### src/rtl/mult_pkg.sv
// Shared definitions for the shift-and-add multiplier: controller state encoding,
// default sizes and the product-width helper.
package mult_pkg;

    localparam int WIDTH_DEF = 6;
    localparam int CNT_W_DEF = 3;

    typedef logic [1:0] state_t;

    localparam state_t IDLE = 2'd0;
    localparam state_t RUN  = 2'd1;
    localparam state_t DONE = 2'd2;

    function automatic int prod_w(input int w);
        return 2 * w;
    endfunction

endpackage

### src/rtl/mult_datapath.sv
// Shift-and-add datapath: shifted multiplicand, draining multiplier and accumulator.
// One partial product is folded in per step through a 2:1 addend select.
module mult_datapath
    import mult_pkg::*;
#(
    parameter int WIDTH = WIDTH_DEF
) (
    input  logic                       clk,
    input  logic                       rst_n,
    input  logic                       load,
    input  logic                       step,
    input  logic [WIDTH-1:0]           a,
    input  logic [WIDTH-1:0]           b,
    output logic [prod_w(WIDTH)-1:0]   acc_nxt
);

    localparam int PW = prod_w(WIDTH);

    logic [PW-1:0]    mcand_sh_q, mcand_sh_d;
    logic [WIDTH-1:0] mplier_q,   mplier_d;
    logic [PW-1:0]    acc_q,      acc_d;
    logic [PW-1:0]    addend;

    // The low multiplier bit selects whether this step's shifted multiplicand counts.
    assign addend  = mplier_q[0] ? mcand_sh_q : '0;
    assign acc_nxt = acc_q + addend;

    always_comb begin
        // NOTE: every comb output is given its hold value first so no path leaves it unassigned (no latch).
        mcand_sh_d = mcand_sh_q;
        mplier_d   = mplier_q;
        acc_d      = acc_q;
        if (load) begin
            mcand_sh_d = {{WIDTH{1'b0}}, a};
            mplier_d   = b;
            acc_d      = '0;
        end else if (step) begin
            mcand_sh_d = mcand_sh_q << 1;
            mplier_d   = mplier_q >> 1;
            acc_d      = acc_nxt;
        end
    end

    // NOTE: state registers use non-blocking assignment so all flops update from pre-edge values.
    always_ff @(posedge clk or negedge rst_n) begin
        if (!rst_n) begin
            mcand_sh_q <= '0;
            mplier_q   <= '0;
            acc_q      <= '0;
        end else begin
            mcand_sh_q <= mcand_sh_d;
            mplier_q   <= mplier_d;
            acc_q      <= acc_d;
        end
    end

endmodule

### src/rtl/shift_add_mult_ctrl.sv
// Sequential multiplier top: IDLE/RUN/DONE controller, iteration counter,
// start/busy/done handshake and the held product register.
module shift_add_mult_ctrl
    import mult_pkg::*;
#(
    parameter int WIDTH = WIDTH_DEF,
    parameter int CNT_W = CNT_W_DEF
) (
    input  logic                       clk,
    input  logic                       rst_n,
    input  logic                       start,
    input  logic [WIDTH-1:0]           a,
    input  logic [WIDTH-1:0]           b,
    output logic                       busy,
    output logic                       done,
    output logic [prod_w(WIDTH)-1:0]   product
);

    localparam int               PW   = prod_w(WIDTH);
    localparam logic [CNT_W-1:0] LAST = CNT_W'(WIDTH - 1);

    state_t           state_q, state_d;
    logic [CNT_W-1:0] cnt_q,     cnt_d;
    logic [PW-1:0]    product_q, product_d;
    logic [PW-1:0]    acc_nxt;
    logic             load, step, last;

    mult_datapath #(.WIDTH(WIDTH)) u_datapath (
        .clk     (clk),
        .rst_n   (rst_n),
        .load    (load),
        .step    (step),
        .a       (a),
        .b       (b),
        .acc_nxt (acc_nxt)
    );

    always_ff @(posedge clk or negedge rst_n) begin
        if (!rst_n) begin
            state_q   <= IDLE;
            cnt_q     <= '0;
            product_q <= '0;
        end else begin
            state_q   <= state_d;
            cnt_q     <= cnt_d;
            product_q <= product_d;
        end
    end

    always_comb begin
        state_d = state_q;
        case (state_q)
            IDLE:    if (start) state_d = RUN;
            RUN:     if (last)  state_d = DONE;
            DONE:    state_d = start ? RUN : IDLE;
            default: state_d = IDLE;
        endcase
    end

    // start is only honoured outside RUN, so a request while busy is simply dropped.
    always_comb begin
        busy      = (state_q == RUN);
        done      = (state_q == DONE);
        load      = start && (state_q != RUN);
        step      = (state_q == RUN);
        last      = step && (cnt_q == LAST);
        cnt_d     = cnt_q;
        product_d = product_q;
        if (load) begin
            cnt_d = '0;
        end else if (step) begin
            cnt_d = cnt_q + CNT_W'(1);
        end
        if (last) begin
            product_d = acc_nxt;
        end
    end

    assign product = product_q;

endmodule

### config.mk
export PLATFORM = asap7
export DESIGN_NAME = shift_add_mult_ctrl
export DESIGN_NICKNAME = d
export VERILOG_FILES = /design/src/rtl/mult_pkg.sv /design/src/rtl/mult_datapath.sv /design/src/rtl/shift_add_mult_ctrl.sv
export SDC_FILE = /design/constraint.sdc
export NUM_CORES = 1
export LEC_CHECK = 0
export BUFFER_PORTS_ARGS = -buffer_cell BUFx2_ASAP7_75t_R
export CAP_MARGIN = 0
export CORE_ASPECT_RATIO = 1.5
export CORE_MARGIN = 0.5
export CORE_UTILIZATION = 50
export CORNER = BC
export DETAILED_ROUTE_END_ITERATION = 8
export PLACE_DENSITY = 0.73
export SLEW_MARGIN = 20
export SYNTH_ARGS = -nofsm -noshare
export SYNTH_HDL_FRONTEND = slang
export SYNTH_SLANG_ARGS = --single-unit
export TNS_END_PERCENT = 100
### constraint.sdc
# times in ps, capacitances in fF
create_clock -name clk -period 290 [get_ports clk]
set_input_delay 43.5 -clock clk [delete_from_list [all_inputs] [get_ports clk]]
set_output_delay 43.5 -clock clk [all_outputs]
set_load 1 [all_outputs]
### Word-level counts from Yosys, hierarchy flattened

Index checks and enable logic that the tools add are counted.

* bits in read-only memories: 0
* memories kept: 0
* logic and storage cells: 32
* input port bits: 15
* latch bits: 0
* RAM bits: 0
* flip-flop bits (word level): 47
* output and inout port bits: 14

* reduce and logical (&&, ||, !) cells: 5
* bitwise operators: 0
* add/sub/neg operators: 2
* equal/unequal tests: 6
* magnitude comparators: 0
* multiply operators: 0
* muxes and demuxes: 13
* shift operators: 0
* divide/modulo/power cells: 0

Operators by type and width (count)
* 2-to-1 mux 12 bit: 5
* adder 12 bit: 1
* 2-to-1 mux 6 bit: 2
* 2-to-1 mux 3 bit: 2
* case mux 2 bit (3 select lines): 1
* 2-to-1 mux 2 bit: 2
* != test 2 x 1 -> 1 bit (second input constant): 2
* adder 3 x 1 -> 3 bit (second input constant): 1
* == test 3 bit (second input constant): 1
* == test 2 x 1 -> 1 bit (second input constant): 1
* == test 2 bit (second input constant): 1
* logical AND 1 bit: 2
* zero test 2 bit: 1
* != test 2 bit (second input constant): 1
* AND reduction 2 bit: 1
* nonzero test 2 bit: 1
* 2-to-1 mux 1 bit: 1

### Logic depth before layout (Yosys ltp)

Gate-level depths: netlist of the first run.

* word-level depth: 4
* depth in mapped cells: 12
* depth with buffers taken out: 9

### By module

A second synthesis of the first run with hierarchy kept.

* cells, all modules: 323
* area total of the unflattened synthesis: 45.256 um2

Modules (own cells, without submodules)
* mult_datapath: cells an instance 245, seq. area each 11.372 um2, area an instance 33.811 um2, instances 1
* shift_add_mult_ctrl: cells an instance 78, seq. area each 6.444 um2, area an instance 11.445 um2, instances 1

### Least setup slack after synthesis of the first run

Ideal clock, no wire load.

* path kind: reg-to-reg
* start: register u_datapath.mplier_q[0]
* end: register u_datapath.acc_q[8]
* required time: 274.3 ps
* data arrival time: 289.1 ps
* cell stages (with the launch flop): 13
* slack: -14.8 ps
* path buffers: 3
* period minus slack after synthesis: 304.8 ps
* setup time: 15.7 ps
* path through: DFFASRHQNx1 -> BUFx6f -> BUFx2 -> BUFx2 -> OR3x1 -> FAx1 -> INVx1 -> OA21x2 -> OA21x2 -> OA21x2 -> OA22x2 -> XOR2x2 -> OAI22x1

* cells in the longest elaborated chain, start to end: 4

RTL lines
* start, declared: line mult_datapath.sv:20 `logic [WIDTH-1:0] mplier_q, mplier_d;`
* start signal, assigned: line mult_datapath.sv:52 `mplier_q <= mplier_d;`
* 2-to-1 mux 12 bit: line mult_datapath.sv:25 `assign addend = mplier_q[0] ? mcand_sh_q : '0;`
* adder 12 bit: line mult_datapath.sv:26 `assign acc_nxt = acc_q + addend;`
* 2-to-1 mux 12 bit: line mult_datapath.sv:37 `end else if (step) begin`
* 2-to-1 mux 12 bit: line mult_datapath.sv:33 `if (load) begin`
* end signal, assigned: line mult_datapath.sv:49 `acc_q <= '0;`
* end signal, assigned: line mult_datapath.sv:53 `acc_q <= acc_d;`
* end, declared: line mult_datapath.sv:21 `logic [PW-1:0] acc_q, acc_d;`

Every way passes these cells. The select of a mux whose other input is x is not followed.
A chain may end at the register's enable or synchronous reset.

### Worst setup path after layout of the first run

* start: register u_datapath.mplier_q[0]
* end: register product_q[11], in the netlist product[11]

* cells in the longest elaborated chain, start to end: 2

RTL lines
* 2-to-1 mux 12 bit: line mult_datapath.sv:25
* adder 12 bit: line mult_datapath.sv:26
* end signal, assigned: line shift_add_mult_ctrl.sv:46 `product_q <= product_d;`
* end, declared: line shift_add_mult_ctrl.sv:24 `logic [PW-1:0] product_q, product_d;`

Every way passes these cells.

==> results of run 1 <==
==> synth_stat cells <==
cell         number  area [sq um]
AO32x1            3         0.350
OA21x2           14          1.43
TIEHIx1           1        0.0437
INVx1            29          1.27
AO22x1            2         0.262
AO21x1           14          1.22
MAJx2             4         0.525
AND2x2           13          1.14
AND4x1            4         0.408
OR2x2            14          1.22
NAND2x1          19          1.66
OR4x1             4         0.408
BUFx2            24          1.75
XNOR2x1           1         0.175
XOR2x2            6         0.962
AO21x2            2         0.204
XNOR2x2          13          2.08
AO31x2            1         0.233
OA22x2            1         0.146
NAND3x1           3         0.481
AO221x1           2         0.292
BUFx12f           1         0.262
DFFASRHQNx1      47          17.8
FAx1              1         0.204
AOI21x1          15          1.75
NOR3x1            1         0.160
OAI21x1          16          1.87
OAI22x1           7          1.02
AO211x2           2         0.467
OA211x2          13          1.52
NOR2x1           18          1.57
OR3x1            21          1.84
BUFx6f            1         0.146
AND3x1            8         0.700
==> cells by family after synthesis <==
kind of cell / Yosys count / synth area share [%]
xor+xnor: 20 / 7.07
simple gates: 105 / 21.0
flops: 47 / 39.1
other cells: 1 / 0.0959
compound gates: 92 / 23.6
buf+inv: 55 / 7.52
fa+ha+maj: 5 / 1.60
==> layer usage <==
layer | GRT usage [%] | vias up
M1 | - | 1177
M2 | 18.5 | 1703
M3 | 22.4 | 154
M4 | 1.52 | 26
M5 | 3.07 | 0
M6 | 0 | 0
M7 | 0 | -
==> stage by stage <==
step / power (uW) / instance area, sq um / worst slack (ps)
3_5_place_dp: 1720 / 50.8 / 35.0
5_1_grt: 1930 / 51.7 / 24.6
3_3_place_gp: 1710 / 50.8 / 36.7
2_1_floorplan: 1610 / 47.7 / 2.17
4_1_cts: 1870 / 51.7 / 32.7
6_report: 1870 / 51.7 / 31.3
==> registers in the layout, summed over array words and instances, names as in the netlist <==
register / count
state_q: 2
u_datapath.mplier_q: 6
u_datapath.mcand_sh_q: 12
cnt_q: 3
u_datapath.acc_q: 12
product: 12
==> power by group <==
part | internal [uW] | leakage (uW) | switching (uW)
logic | 590 | 0.0196 | 550
clock network | 71.3 | 0.000718 | 79.9
registers | 416 | 0.00540 | 161
==> layout make-up <==
type	instances	area [sq um]
multi-input cells	222	24.3
well taps	86	2.51
repair buffers	37	2.83
fillers	499	38.0
tie cells	47	2.06
clock inverters	1	0.0875
flip-flops and latches	47	17.8
clock buffers	7	0.816
inverters	29	1.27
==> how the worst max path moves through the flow <==
| stage | endpoint | slack [ps] | cells past startpoint |
|---|---|---|---|
| floorplan | u_datapath.acc_q[8] | 2 | 12 |
| global placement | u_datapath.acc_q[8] | 37 | 9 |
| detailed placement | u_datapath.acc_q[8] | 35 | 9 |
| CTS | u_datapath.acc_q[9] | 33 | 8 |
| global route | u_datapath.acc_q[8] | 25 | 9 |
| finish | product[11] | 31 | 8 |
==> results.txt, run 1 <==
Final setup viols - 0
Hold Crit Start - a[0]
M2 wire length - 263 um
Iteration-0 DRC Markers - 84
Seq/Total Area, Yosys - 39.1%
CTS tree - done
CP Class - flop to flop
Max-slew violations - 0
Dpl cells - 468
Status - finished clean
Critical-path cell list - BUFx3, NOR2x1, XNOR2x2, AND4x1, OA21x2, NOR3x1, OR4x1, AO21x2
# port buffers - 28
Peak supply drop - 9.96 mV
Gate Count Post-Synth - 325
WL final - 815 um
Vias in the first global route - 2948
Reg2reg start - u_datapath.mplier_q[0]
CP max-delay cell - DFFASRHQNx1
Die area - 112 sq um
I/O Pins - 29
Worst R2R End - product[11]
CP top delay family - simple AND/OR/NAND/NOR gates
Worst reg-to-reg setup slack - 31 ps
Hold Path Class - input port to flop
WL M3 - 479 um
Critical path data arrival time - 300 ps
Initial Util - 50.9%
Worst-path clk slew - 20 ps
P&R area growth vs syn - 13.4%
Hold Path Depth - 2
CP required - 331 ps
CORE AREA - 89.7 sq um
Util after Layout - 57.7%
Antenna diodes - 0
Worst slew pin tran - 160 ps
M4 WL - 47 um
DR pass1 iterations - 5
RSZ-0062 raised after global routing - false
CTS Buf Count - 5
Post-Syn Area - 45.6 sq um
Worst R2R Path Depth - 8
Nets - 405
Worst hold slack - 17.3 ps
CTS Root Cell - BUFx4
Startpoint Class - flop
Largest net degree at the start of global routing - 48
Clock Sinks - 47
Setup tns final - 0 ps
Hpwl dp - 613 um
Leak Pwr - 0.0257 uW
Vias - 3060
Worst Path Max Fanout - 30
Via density - 6.43
Worst slew margin relative to its limit - 49.9%
Synth cell types - 34
RD Place Congestion - 0.562
Seq cells post-synth - 47
Hold-fix buffers, CTS - 0
Pwr dens - 36100 mW/mm^2
Synth Warn # - 1
Proportion of layout cells with a drive suffix above 1 - 32.8%
Post-CTS sizing - 0
ANT nets after route - 0
Top layer in use - M5
Period minus WS final - 259 ps
Commonest cells after routing, fill and taps aside - DFFASRHQNx1 (47), TIEHIx1 (47), INVx1 (29), BUFx2 (29), OR3x1 (21)
Crit. End Element - flop
Hold EP - u_datapath.mcand_sh_q[0]
First-pass GRT wire length - 1.35 mm
Non-Filler Instances - 476
Final period util - 89.2%
Remaining global-route overflow - 0
CTS Buffer Depth - 2
CP peak stage delay - 54 ps
Clock skew - 3.82 ps
Average wire per standard cell - 1.71 um
Postcts setup bufs - 0
Final Hold Fails - 0
H-tree Lvls - 2
Die H - 12.7 um
Syn Area/Cell - 0.140 sq um
Max-cap violation count - 0
Worst path bufs/invs - 1
Worst skew pair latency - 45 ps
Fmax - 3870 MHz
Worst Setup SP - u_datapath.mplier_q[0]
FP Rows - 43
Die extent in x - 8.80 um
DRC violations left - 0
GRT Total Usage - 9.51%
(Power assumes the default switching activity.)
==> inputs of run 2 (changes only) <==
--- a/config.mk
+++ b/config.mk
@@ -5,14 +5,15 @@
 export SDC_FILE = /design/constraint.sdc
 export NUM_CORES = 1
 export LEC_CHECK = 0
+export ABC_AREA = 1
 export BUFFER_PORTS_ARGS = -buffer_cell BUFx2_ASAP7_75t_R
 export CAP_MARGIN = 0
 export CORE_ASPECT_RATIO = 1.5
 export CORE_MARGIN = 0.5
-export CORE_UTILIZATION = 50
+export CORE_UTILIZATION = 51
 export CORNER = BC
 export DETAILED_ROUTE_END_ITERATION = 8
-export PLACE_DENSITY = 0.73
+export PLACE_DENSITY = 0.74
 export SLEW_MARGIN = 20
 export SYNTH_ARGS = -nofsm -noshare
 export SYNTH_HDL_FRONTEND = slang
==> results.txt, run 2 <==
Syn Area/Cell - 0.139 sq um (-1.1%)
Hpwl dp - 570 um (-7.0%)
Vias in the first global route - 2690 (-8.8%)
Die area - 102 sq um (-8.4%)
FP Rows - 41 (-4.7%)
Top area cells in the synthesized netlist - DFFASRHQNx1 (42%), INVx1 (6.4%), NOR2x1 (5.4%)
Setup tns final - 0 ps (unchanged)
Final setup viols - 0 (unchanged)
Clock Sinks - 47 (unchanged)
First-pass GRT wire length - 1.21 mm (-11%)
CTS Buf Count - 5 (unchanged)
Worst skew pair latency - 44 ps (about the same)
H-tree Lvls - 2 (unchanged)
Worst slew pin tran - 159 ps (-1.57 ps)
Top-count cell post-synth - INVx1
Clock share of power - 11.2% (+3.1 points)
Internal Pwr Total - 650 uW (-40%)
Peak supply drop - 5.54 mV (-44%)
Initial Util - 51.9% (+1.0 points)
Synth cell types - 30 (-12%)
Critical path data arrival time - 280 ps (-20 ps)
Leak Pwr - 0.0226 uW (-12%)
Proportion of layout cells with a drive suffix above 1 - 21.7% (-11 points)
Async set-reset flop share out of synthesis - 100% (unchanged)
Seq cells post-synth - 47 (unchanged)
WL final - 728 um (-11%)
Average wire per standard cell - 1.57 um (-8.6%)
Synth Warn # - 1 (unchanged)
Share of the synthesized area in the top cell type - 42.3% (+3.2 points)
Post-synth top area cell - DFFASRHQNx1
Status - finished clean
Worst slew margin relative to its limit - 50.4% (+0.49 points)
Startpoint Class - flop
DR pass1 iterations - 3 (-2)
DRC violations left - 0 (unchanged)
RD Place Congestion - 0.534 (-5.0%)
Via density - 5.99 (-6.8%)
Commonest cells after routing, fill and taps aside - INVx1 (62), DFFASRHQNx1 (47), TIEHIx1 (47)
RSZ-0062 raised after global routing - false
Iteration-0 DRC Markers - 7 (-92%)
Max-slew violations - 0 (unchanged)
Worst Path Max Fanout - 9 (-70%)
Die H - 12.1 um (-4.4%)
I/O Pins - 29 (unchanged)
Hold Path Class - input port to flop
Crit. End Element - flop
CTS Buffer Depth - 2 (unchanged)
Gate Count Post-Synth - 304 (-6.5%)
Largest net degree at the start of global routing - 48 (unchanged)
Seq/Total Area, Yosys - 42.3% (+3.2 points)
P&R area growth vs syn - 16.2%
Commonest cells post-synth - INVx1 (62), DFFASRHQNx1 (47), NOR2x1 (26), AO21x1 (20)
Fmax - 4020 MHz (+4.0%)
Hold-fix buffers, CTS - 0 (unchanged)
CORE AREA - 81.3 sq um (-9.3%)
Util after Layout - 60.3% (+2.6 points)
CP required - 321 ps (-10 ps)
CP Class - flop to flop
Remaining global-route overflow - 0 (unchanged)
ANT nets after route - 0 (unchanged)
Worst-path clk slew - 21 ps (about the same)
Design area - 49.0 sq um (-5.2%)
Max-cap violation count - 0 (unchanged)
Clock skew - 2.72 ps (-1.10 ps)
Final period util - 85.7% (-3.5 points)
GRT Total Usage - 9.39% (-0.12 points)
Nets - 398 (-1.7%)
Ys flop type - DFFASRHQNx1
Antenna diodes - 0 (unchanged)
Placed cell area - 48.3 sq um (-4.9%)
# port buffers - 28 (unchanged)
Die extent in x - 8.42 um (-4.2%)
Net switching power - 518 uW (-35%)
Combinational Power Share - 53.4% (-7.6 points)
Switching Share - 44.3% (+2.0 points)
Final Hold Fails - 0 (unchanged)
CTS Root Cell - BUFx4
Post-Syn Area - 42.2 sq um (-7.5%)
Flop pwr share - 35.4% (+4.5 points)
Postcts setup bufs - 0 (unchanged)
Number of fillers in the final layout - 460 (-7.8%)
Post-CTS sizing - 0 (unchanged)
Period minus WS final - 249 ps (-10.0 ps)
CTS tree - done
Most common cell after layout, fill and taps aside - INVx1
Pwr dens - 23800 mW/mm^2 (-34%)
Vias - 2787 (-8.9%)
## run 2: cell count changes after synthesis, moves of 12 or more
cell and change:
INVx1 +33, OR3x1 -21, BUFx2 -17, OR2x2 -14
OA211x2 -13, XNOR2x2 -12
## run 2: path summary, 6_finish.rpt
check	startpoint	to	slack (ps)	cells past startpoint
min in group asynchronous	rst_n	product[0]	27	1
worst max-delay path	u_datapath.mplier_q[0]	product[7]	41	9
worst max register to register	u_datapath.mplier_q[0]	product[7]	41	9
worst min-delay path	b[5]	u_datapath.mplier_q[5]	9	2
worst min register to register	u_datapath.mcand_sh_q[11]	u_datapath.mcand_sh_q[11]	39	1
max in group asynchronous	rst_n	product[10]	231	1
## run 2: final cells by class
| type | instances | area (sq um) | area share [%] |
|---|---|---|---|
| Inverter | 66 | 2.96 | 6.04 |
| Sequential cell | 47 | 17.8 | 36.4 |
| Tap cell | 82 | 2.39 | 4.88 |
| Timing Repair Buffer | 33 | 2.48 | 5.06 |
| Clock buffer | 6 | 0.583 | 1.19 |
| Tie cell | 47 | 2.06 | 4.20 |
| Multi-Input combinational cell | 182 | 20.6 | 42.0 |
| Clock inverter | 2 | 0.146 | 0.298 |
## run 2: per-layer routing
layer / global-route usage [%] / up-vias / wire [um]
M3: 20.9 / 120 / 416
M7: 0 / - / 0
M5: 2.62 / 0 / 16
M6: 0 / 0 / 0
M2: 20.0 / 1563 / 250
M1: - / 1082 / -
M4: 2.09 / 22 / 44
## run 2: worst max-delay path, cell delays in order (launching register included)
cell and delay (ps):
DFFASRHQNx1 58, BUFx3 31, NOR2x1 22, XOR2x2 38, NOR2x2 18, NAND2x2 10, OAI21x1 12, XOR2x1 23
NOR2x1 9, AO21x2 13
## run 2: kinds of logic after synthesis
logic type | after synthesis | synth area share [%]
other | 1 | 0.104
xor gates and xnor gates | 15 | 5.81
and+or+nand+nor | 75 | 18.2
adders and majority gates | 1 | 0.484
AOI/OAI and AO/OA | 91 | 24.3
DFF | 47 | 42.3
buffers and inverters | 74 | 8.85
## run 2: power groups by stage
stage	Clock [uW]	Sequential [uW]	Combinational (uW)
after CTS	132	414	626
after global routing	138	419	654
final	131	413	624
after floorplan	0	412	544
after detailed placement	0	421	624
after global placement	0	420	616
## run 2: metrics by stage
stage | hold slack [ps] | worst slack [ps] | cells | total power [uW]
2_1_floorplan | 26.6 | 57.7 | 350 | 956
3_3_place_gp | 38.7 | 47.4 | 457 | 1040
3_5_place_dp | 39.5 | 44.4 | 457 | 1050
4_1_cts | 8.50 | 41.5 | 465 | 1170
5_1_grt | 7.24 | 33.4 | 465 | 1210
6_report | 8.97 | 41.3 | 465 | 1170
